### config.mk
export PLATFORM = ihp-sg13g2
export DESIGN_NAME = pixel_stream_tx
export DESIGN_NICKNAME = d
export VERILOG_FILES = /design/src/rtl/pixel_stream_tx.sv
export SDC_FILE = /design/constraint.sdc
export NUM_CORES = 1
export LEC_CHECK = 0
export BUFFER_PORTS_ARGS = -buffer_cell sg13g2_buf_2
export CAP_MARGIN = 25
export CORE_MARGIN = 25
export CORE_UTILIZATION = 40
export DETAILED_ROUTE_END_ITERATION = 8
export GPL_ROUTABILITY_DRIVEN = 0
export PLACE_DENSITY = 0.68
export SLEW_MARGIN = 0
export SYNTH_ARGS = -nofsm -noshare
export SYNTH_HDL_FRONTEND = slang
export SYNTH_SLANG_ARGS = --single-unit
### constraint.sdc
create_clock -name m00_axis_aclk -period 1.7 [get_ports m00_axis_aclk]
set_input_delay 0.085 -clock m00_axis_aclk [delete_from_list [all_inputs] [get_ports m00_axis_aclk]]
set_output_delay 0.085 -clock m00_axis_aclk [all_outputs]
set_load 0.02 [all_outputs]
### src/rtl/pixel_stream_tx.sv
// Streams one frame of DEPTH lattice pixels from a 9-port BRAM read interface onto AXI-Stream.
// Reads are credit-limited into a 3-entry output FIFO so back-pressure never loses or repeats a pixel.
module pixel_stream_tx #(
  parameter int DATA_WIDTH             = 16,
  parameter int DEPTH                  = 2500,
  parameter int ADDRESS_WIDTH          = 12,
  parameter int C_M00_AXIS_TDATA_WIDTH = 144
) (
  input  logic                                m00_axis_aclk,
  input  logic                                m00_axis_aresetn,
  input  logic                                start,
  output logic [ADDRESS_WIDTH-1:0]            rd_addr,
  output logic                                rd_en,
  input  logic [DATA_WIDTH-1:0]               rd_n,
  input  logic [DATA_WIDTH-1:0]               rd_null,
  input  logic [DATA_WIDTH-1:0]               rd_ne,
  input  logic [DATA_WIDTH-1:0]               rd_e,
  input  logic [DATA_WIDTH-1:0]               rd_se,
  input  logic [DATA_WIDTH-1:0]               rd_s,
  input  logic [DATA_WIDTH-1:0]               rd_sw,
  input  logic [DATA_WIDTH-1:0]               rd_w,
  input  logic [DATA_WIDTH-1:0]               rd_nw,
  output logic                                m00_axis_tvalid,
  output logic [C_M00_AXIS_TDATA_WIDTH-1:0]   m00_axis_tdata,
  output logic [C_M00_AXIS_TDATA_WIDTH/8-1:0] m00_axis_tstrb,
  output logic                                m00_axis_tlast,
  input  logic                                m00_axis_tready,
  output logic                                busy,
  output logic                                done
);

  localparam int CW = $clog2(DEPTH + 1);
  localparam int TW = C_M00_AXIS_TDATA_WIDTH;

  typedef enum logic [1:0] {S_IDLE, S_STREAM, S_DONE} state_t;

  state_t            state_q, state_d;
  logic [CW-1:0]     issued_q, issued_d;
  logic [ADDRESS_WIDTH-1:0] addr_q, addr_d;
  logic              rd_en_q, rd_en_d;
  logic              rd_last_q, rd_last_d;
  logic              vld_q, vld_last_q;
  logic [TW-1:0]     mem_q [3];
  logic [2:0]        last_q;
  logic [1:0]        wr_ptr_q, rd_ptr_q, count_q, count_d;
  logic              push, pop;
  logic [9*DATA_WIDTH-1:0] pix;

  function automatic logic [1:0] ptr_inc(input logic [1:0] p);
    return (p == 2'd2) ? 2'd0 : p + 2'd1;
  endfunction

  assign pix  = {rd_nw, rd_w, rd_sw, rd_s, rd_se, rd_e, rd_ne, rd_null, rd_n};
  assign push = vld_q;
  assign pop  = m00_axis_tvalid & m00_axis_tready;
  assign count_d = count_q + {1'b0, push} - {1'b0, pop};

  always_comb begin
    state_d   = state_q;
    issued_d  = issued_q;
    addr_d    = addr_q;
    rd_en_d   = 1'b0;
    rd_last_d = 1'b0;
    case (state_q)
      S_IDLE:   if (start) state_d = S_STREAM;
      S_STREAM: if (pop && last_q[rd_ptr_q]) state_d = S_DONE;
      default:  state_d = S_IDLE;
    endcase
    // Credit check: entries after this edge plus the read still at the BRAM must leave a free slot.
    if (state_d == S_STREAM && issued_q < CW'(DEPTH) &&
        ({1'b0, count_d} + {2'b0, rd_en_q}) <= 3'd2) begin
      rd_en_d   = 1'b1;
      addr_d    = ADDRESS_WIDTH'(issued_q);
      issued_d  = issued_q + 1'b1;
      rd_last_d = (issued_q == CW'(DEPTH - 1));
    end
    if (state_d == S_IDLE) issued_d = '0;
  end

  always_ff @(posedge m00_axis_aclk or negedge m00_axis_aresetn) begin
    if (!m00_axis_aresetn) begin
      state_q    <= S_IDLE;
      issued_q   <= '0;
      addr_q     <= '0;
      rd_en_q    <= 1'b0;
      rd_last_q  <= 1'b0;
      vld_q      <= 1'b0;
      vld_last_q <= 1'b0;
      wr_ptr_q   <= '0;
      rd_ptr_q   <= '0;
      count_q    <= '0;
      last_q     <= '0;
      for (int i = 0; i < 3; i++) mem_q[i] <= '0;
    end else begin
      state_q    <= state_d;
      issued_q   <= issued_d;
      addr_q     <= addr_d;
      rd_en_q    <= rd_en_d;
      rd_last_q  <= rd_last_d;
      vld_q      <= rd_en_q;
      vld_last_q <= rd_last_q;
      count_q    <= count_d;
      if (push) begin
        mem_q[wr_ptr_q]  <= TW'(pix);
        last_q[wr_ptr_q] <= vld_last_q;
        wr_ptr_q         <= ptr_inc(wr_ptr_q);
      end
      if (pop) rd_ptr_q <= ptr_inc(rd_ptr_q);
    end
  end

  assign rd_addr         = addr_q;
  assign rd_en           = rd_en_q;
  assign m00_axis_tvalid = (count_q != 2'd0);
  assign m00_axis_tdata  = m00_axis_tvalid ? mem_q[rd_ptr_q] : '0;
  assign m00_axis_tstrb  = {(TW/8){m00_axis_tvalid}};
  assign m00_axis_tlast  = m00_axis_tvalid & last_q[rd_ptr_q];
  assign busy            = (state_q != S_IDLE);
  assign done            = (state_q == S_DONE);

endmodule

# Word level (Yosys, flattened, before mapping)
# Index checks and enable logic that the tools add are counted.
[word_totals]
out_inout_bits = 179
ff_bits = 471
elab_cells = 69
in_bits = 148
[op_classes]
eq_ne = 6
mux = 21
bitwise = 4
magnitude_cmp = 8
n_reduce_logical = 10
n_addsub = 6
[op_table]
columns = ["cell", "n"]
rows = [
  ["2-to-1 mux 144 bit", 4],
  ["bitwise mux 432 bit", 1],
  ["binary-select mux 144 bit (select 2 bit)", 1],
  ["demux 144 bit (select 2 bit)", 1],
  ["2-to-1 mux 12 bit", 2],
  ["adder 12 x 1 -> 12 bit, second input constant", 1],
  ["== test 12 bit, second input constant", 1],
  ["< comparator 12 bit, second input constant", 1],
  ["2-to-1 mux 2 bit", 4],
  ["== test 2 bit, second input constant", 3],
  ["greater-or-equal comparator 3 bit, second input constant", 2],
  ["< comparator 2 x 3 -> 1 bit, second input constant", 2],
  ["inverter 2 -> 3 bit", 2],
  ["nonzero test 2 bit", 3],
  ["logical AND 1 bit", 5],
  ["adder 2 x 1 -> 2 bit, second input constant", 2],
  ["== test 2 x 1 -> 1 bit, second input constant", 2],
  ["logical NOT 2 bit", 2],
  ["2-to-1 mux 1 bit", 4],
  ["case mux 2 bit (2 select lines)", 1],
  ["adder 2 x 1 -> 3 bit", 1],
  ["bitwise mux 3 bit", 1],
  ["less-or-equal comparator 3 x 2 -> 1 bit, second input constant", 1],
  ["< comparator 3 x 1 -> 1 bit, second input constant", 1],
  ["6 further kinds", 7],
]

# Logic depth before layout (Yosys ltp)
[depth]
ltp_word = 10
mapped_depth = 11
mapped_depth_nobuf = 6

# Worst setup path after synthesis
# Ideal clock, no wire load.
[synth_path]
kind = "reg-to-reg"
start = "reg rd_ptr_q[0]"
end = "reg addr_q[10], in the netlist rd_addr[10]"
arrival_ps = 1191
setup_ps = 119
n_path_buf = 4
synth_period_minus_slack_ps = 1310
slack_ps = 390
stages_incl_launch_ff = 11
required_time_ps = 1581
cell_sequence = "dfrbpq_1 buf_8 nand2b_1 nand3_1 a21oi_2 nand3_1 buf_8 or2_1 buf_8 buf_16 mux2_1"
[synth_between]
elab_chain_len = 8
[synth_rtl]
columns = ["element", "line", "text"]
rows = [
  ["from (decl)", "45", "logic [1:0] wr_ptr_q, rd_ptr_q, count_q, count_d;"],
  ["from (signal assigned)", "108", "if (pop) rd_ptr_q <= ptr_inc(rd_ptr_q);"],
  ["binary-select mux 1 bit (select 2 bit)", "66", "S_STREAM: if (pop && last_q[rd_ptr_q]) state_d = S_DONE;"],
  ["2-to-1 mux 1 bit (not written as such)", "66", ""],
  ["logical AND 1 bit", "66", ""],
  ["2-to-1 mux 2 bit", "66", ""],
  ["case mux 2 bit (2 select lines)", "64", "case (state_q)"],
  ["== test 2 x 1 -> 1 bit", "70", "if (state_d == S_STREAM && issued_q < CW'(DEPTH) &&"],
  ["logical AND 1 bit (2 in series)", "70", ""],
  ["to (signal assigned)", "97", "addr_q <= addr_d;"],
  ["to (decl)", "39", "logic [ADDRESS_WIDTH-1:0] addr_q, addr_d;"],
]
# Every way passes these cells. The select of a mux whose other input is x is not followed.
# A chain may end at the register's enable or synchronous reset.

# Worst setup path after layout
[layout_path]
start = "reg rd_ptr_q[0]"
end = "out m00_axis_tdata[117]"
[layout_between]
elab_chain_len = 5
[layout_rtl]
columns = ["element", "line", "text"]
rows = [
  ["inverter 2 -> 3 bit (not written as such)", "115", "assign m00_axis_tdata = m00_axis_tvalid ? mem_q[rd_ptr_q] : '0;"],
  ["binary-select mux 144 bit (select 2 bit)", "115", ""],
  ["2-to-1 mux 144 bit (not written as such) (2 in series)", "115", ""],
  ["2-to-1 mux 144 bit", "115", ""],
  ["to (decl)", "24", "output logic [C_M00_AXIS_TDATA_WIDTH-1:0] m00_axis_tdata,"],
]
# Every way passes these cells. The select of a mux whose other input is x is not followed.

==> results.md <==
Status:
- The flow ran to the end, but the final reports show violations.
- The checks that failed: max-fanout violations.

Critical path:
- The critical path data required time is between 1.5 and 2 ns.
- For this design, the slowest cell found on the critical path is dfrbpq_2.
- The number of buffers and inverters on the critical path is 3.
- The cell type group with the largest total delay on the critical path is buffers and inverters.
- The path type of the worst setup path is reg2out.
- The worst setup path is launched from a flip-flop.
- Of all nets on the critical path, the largest fanout is 8.
- Walking the worst path, the cells encountered are buf_4, buf_1, mux2_1, a22oi_1, nor2_1, buf_2.
- For this run, the slowest stage of the critical path takes ~0.23 ns.
- STA classifies the critical path endpoint as a primary output.
- The critical path arrival is about 1.5 ns.

STA:
- The final critical-path share of the clock period is between 90 and 100%.
- The routed design could run at a clock period as short as 1.59 ns.
- The final worst hold slack is 0.125 ns.
- The final hold violation count is 0.
- The worst setup skew after layout is around 0.02 ns.
- The final-report max-slew violation count is 0.
- The relative slew slack is a little under nine tenths.
- The number of max-fanout violations in the final report was 1.
- The slew at the pin closest to its max-slew limit is between 0.3 and 0.4 ns.
- The count of final setup violators is 0.
- Summed over all failing endpoints, the final setup total negative slack is 0 ns.
- Derived from the worst setup path, the maximum achievable clock frequency is 630 MHz.

Routing:
- The first routing iteration left roughly 660 violations.
- After detailed routing, the number of vias per cell comes to around 6.4.
- The number of remaining DRC errors is 0.
- The routed wirelength normalized by instance count is roughly 38 µm.
- The count of antenna-violating nets left after detailed routing is 0.
- For this run, the detailed router's first-pass iteration total came to 4.
- The via count is roughly 15000.
- The post-detailed-routing wire length is between 80000 and 90000 µm.

CTS:
- The clock transition at the registers of the reported paths is 0.02 ns.
- The H-tree was split into 4 levels.
- The tree is rooted in a buf_16.
- TritonCTS built the clock tree.
- The maximum number of buffers from clock root to sink is 3.
- The source-to-sink clock delay at the later pin of the worst-skew pair is 0.34 ns.
- The number of clock sinks is around 470.
- The total CTS buffers is between 70 and 80.

Die:
- ~330 I/O pins were placed.
- The chip width is about 360 µm.
- The initial utilization of the core area, before any placement, comes to about two fifths.
- For this floorplan the total number of well-tap instances is 0.
- The floorplan step set the die height to 362 µm.
- The floorplan has 82 rows.
- The die covers 0.131 mm².
- The core region is slightly below 0.1 mm².

Logic synthesis:
- The number of instances in the synthesized netlist is 1626.
- Synthesis instantiated 31 different standard cells from the library.
- The average size of a mapped cell is around 24 µm².
- The proportion of synthesized chip area in sequential cells is slightly below 60%.
- The total of warnings raised by yosys is 1.
- The synthesized cell area is 0.0388 mm².
- After synthesis the netlist holds a flip-flop and latch count of 471.
- The post-synth net total is 1774.

GRT:
- The total overflow reported by the global router is 0.
- The largest net degree at the start of global routing is 17.
- The initial antenna violation count is 0.
- The first global-routing pass estimated ~130000 µm of wire.
- The number of global-route vias before repair is between 15000 and 20000.
- For this run, the total global-route usage over all layers was measured as ~8.5%.

Power and ir drop:
- The analysis attributes to net switching a power of around 15 mW.
- The design internal power is between 30 and 40 mW.
- The cell leakage power is 3420 nW.
- Combinational cells account for 36.0% of the total power.
- Net switching is between 20% and 30% of the power.
- In this run, the clock network consumes approximately a fifth of the power.
- The final total power is roughly 54 mW.
- The maximum VDD drop is ~18 mV.
- The share of power burned in registers is around 45%.
- In this run the power density over the cells is between 1000 and 1500 mW/mm².

Final layout:
- Fill cells in the final layout number 4932.
- Relative to the synthesized area, the layout overhead comes to 26.6%.
- The most frequent standard cell in the layout excluding fill and tap cells is mux2_1.
- Of the cells placed in the final design, the portion with a size suffix greater than 1 is around 22%.
- The register cell area after layout is around 0.023 mm².
- The top cell types in the final layout, fill and taps aside, are mux2_1, dfrbpq_1, buf_2, buf_1, nor2_1.
- Summing all multi-input logic gate instances after layout gives between 0.01 and 0.015 mm².
- For this run, the post-layout net count is about 2500.
- The number of antenna diodes in the final layout is 0.

Placed design:
- The post-detailed-placement half-perimeter wirelength is around 67000 µm.
- The port buffer count is approximately 330.

Worst hold path:
- The class of the worst hold path is in2reg.

Job:
- The max-cap violation count is 0.
[per-layer routing]
metal	share of wire [%]	wire length, µm	vias up	global-route usage [%]
Metal3	54	47500	121	16.8
Metal1	-	-	7598	-
Metal4	0.63	551	0	0
Metal2	45	39200	7170	17.1
Metal5	0	0	-	0
[cell usage after synthesis]
| cell | number | share of area [%] |
|---|---|---|
| xnor2_1 | 2 | 0.075 |
| nor2_1 | 160 | 3.0 |
| dfrbpq_1 | 471 | 59 |
| a21oi_1 | 7 | 0.16 |
| mux2_1 | 593 | 28 |
| nor2b_1 | 2 | 0.047 |
| nor4_2 | 1 | 0.056 |
| or3_1 | 4 | 0.13 |
| buf_2 | 34 | 0.79 |
| a22oi_1 | 145 | 4.1 |
| buf_16 | 1 | 0.12 |
| or2_1 | 3 | 0.070 |
| nor2b_2 | 1 | 0.033 |
| nand2_1 | 13 | 0.24 |
| nand2b_2 | 1 | 0.037 |
| nor3_1 | 6 | 0.14 |
| and2_1 | 5 | 0.12 |
| a221oi_1 | 2 | 0.075 |
| nand2b_1 | 6 | 0.14 |
| buf_8 | 5 | 0.30 |
| xor2_1 | 4 | 0.15 |
| inv_1 | 14 | 0.20 |
| nor4_1 | 2 | 0.056 |
| buf_4 | 2 | 0.075 |
| buf_1 | 115 | 2.1 |
| nand3b_1 | 1 | 0.033 |
| nand3_1 | 11 | 0.26 |
| nand4_1 | 1 | 0.028 |
| a21oi_2 | 1 | 0.037 |
| o21ai_1 | 11 | 0.26 |
| a21o_1 | 2 | 0.065 |
[cell families (layout without fill, tap and decap cells)]
group                     Yosys count  after routing  share of synthesized area (%)
muxes                             593            593                           27.7
and+or+nand+nor                   217            217                           4.38
xor gates and xnor gates            6              6                          0.224
AOI/OAI and AO/OA                 168            168                           4.65
DFF                               471            471                           59.4
buffers and inverters             171            866                           3.63
[flip-flops by register name, indices dropped and copies added (netlist names)]
register and count:
rd_en 1, vld_last_q 1, count_q 2, last_q 3, rd_addr 12, issued_q 12, state_q 2, rd_ptr_q 2
mem_q 432, push 1, rd_last_q 1, wr_ptr_q 2
[cell type report]
| type | count | share of cell area (%) |
|---|---|---|
| sequential | 471 | 46.9 |
| inverter | 14 | 0.159 |
| clock inverter | 1 | 0.0111 |
| clock buffer | 81 | 7.47 |
| multi-input combinational | 984 | 29.2 |
| timing repair buffer | 770 | 16.2 |
[per-stage QoR]
| stage | utilization, % | instance area [µm²] | setup slack [ns] | cells |
|---|---|---|---|---|
| after floorplan | - | 38800 | 0.390 | 1626 |
| after global routing | 51.0 | 49200 | -0.0156 | 2321 |
| after CTS | 50.9 | 49100 | -0.00130 | 2321 |
| after global placement | 44.5 | 42900 | 0.232 | 2090 |
| after detailed placement | 44.6 | 43000 | -0.274 | 2094 |
| final | 51.0 | 49200 | 0.112 | 2321 |
[power groups by stage]
stage / Clock, mW / Combinational [mW] / Sequential (mW)
2_1_floorplan: 0 / 13.1 / 23.7
3_3_place_gp: 0 / 18.8 / 24.3
3_5_place_dp: 0 / 19.0 / 24.5
4_1_cts: 10.4 / 19.5 / 24.4
5_1_grt: 10.8 / 21.0 / 24.7
6_report: 10.3 / 19.5 / 24.4
[final timing paths]
path / end / depth (start not counted) / slack (ns) / startpoint
min in group asynchronous: mem_q[50] / 2 / 0.24 / m00_axis_aresetn
max: m00_axis_tdata[117] / 6 / 0.11 / rd_ptr_q[0]
max in group asynchronous: rd_addr[1] / 8 / 0.30 / m00_axis_aresetn
min reg2reg: vld_last_q / 0 / 0.19 / rd_last_q
min: rd_last_q / 5 / 0.12 / start
max reg2reg: rd_addr[4] / 7 / 0.26 / rd_ptr_q[0]
[worst register-to-register path, stage delays in order, from the launching register on]
cell and delay (ns):
dfrbpq_2 0.22, nand2b_1 0.13, a221oi_1 0.21, a21oi_2 0.16
nand3_1 0.08, or2_1 0.22, buf_8 0.15, mux2_1 0.16
[what timing repair did]
action / in CTS / in global routing
resized for setup: 36 / 14
pin swaps: 0 / 1
endpoints found under the setup margin: 120 / 79
hold endpoints to repair: 433 / 0
setup buffers: 0 / 0
hold buffers: 145 / 0
No activity file was read; power rests on OpenSTA's default activity.
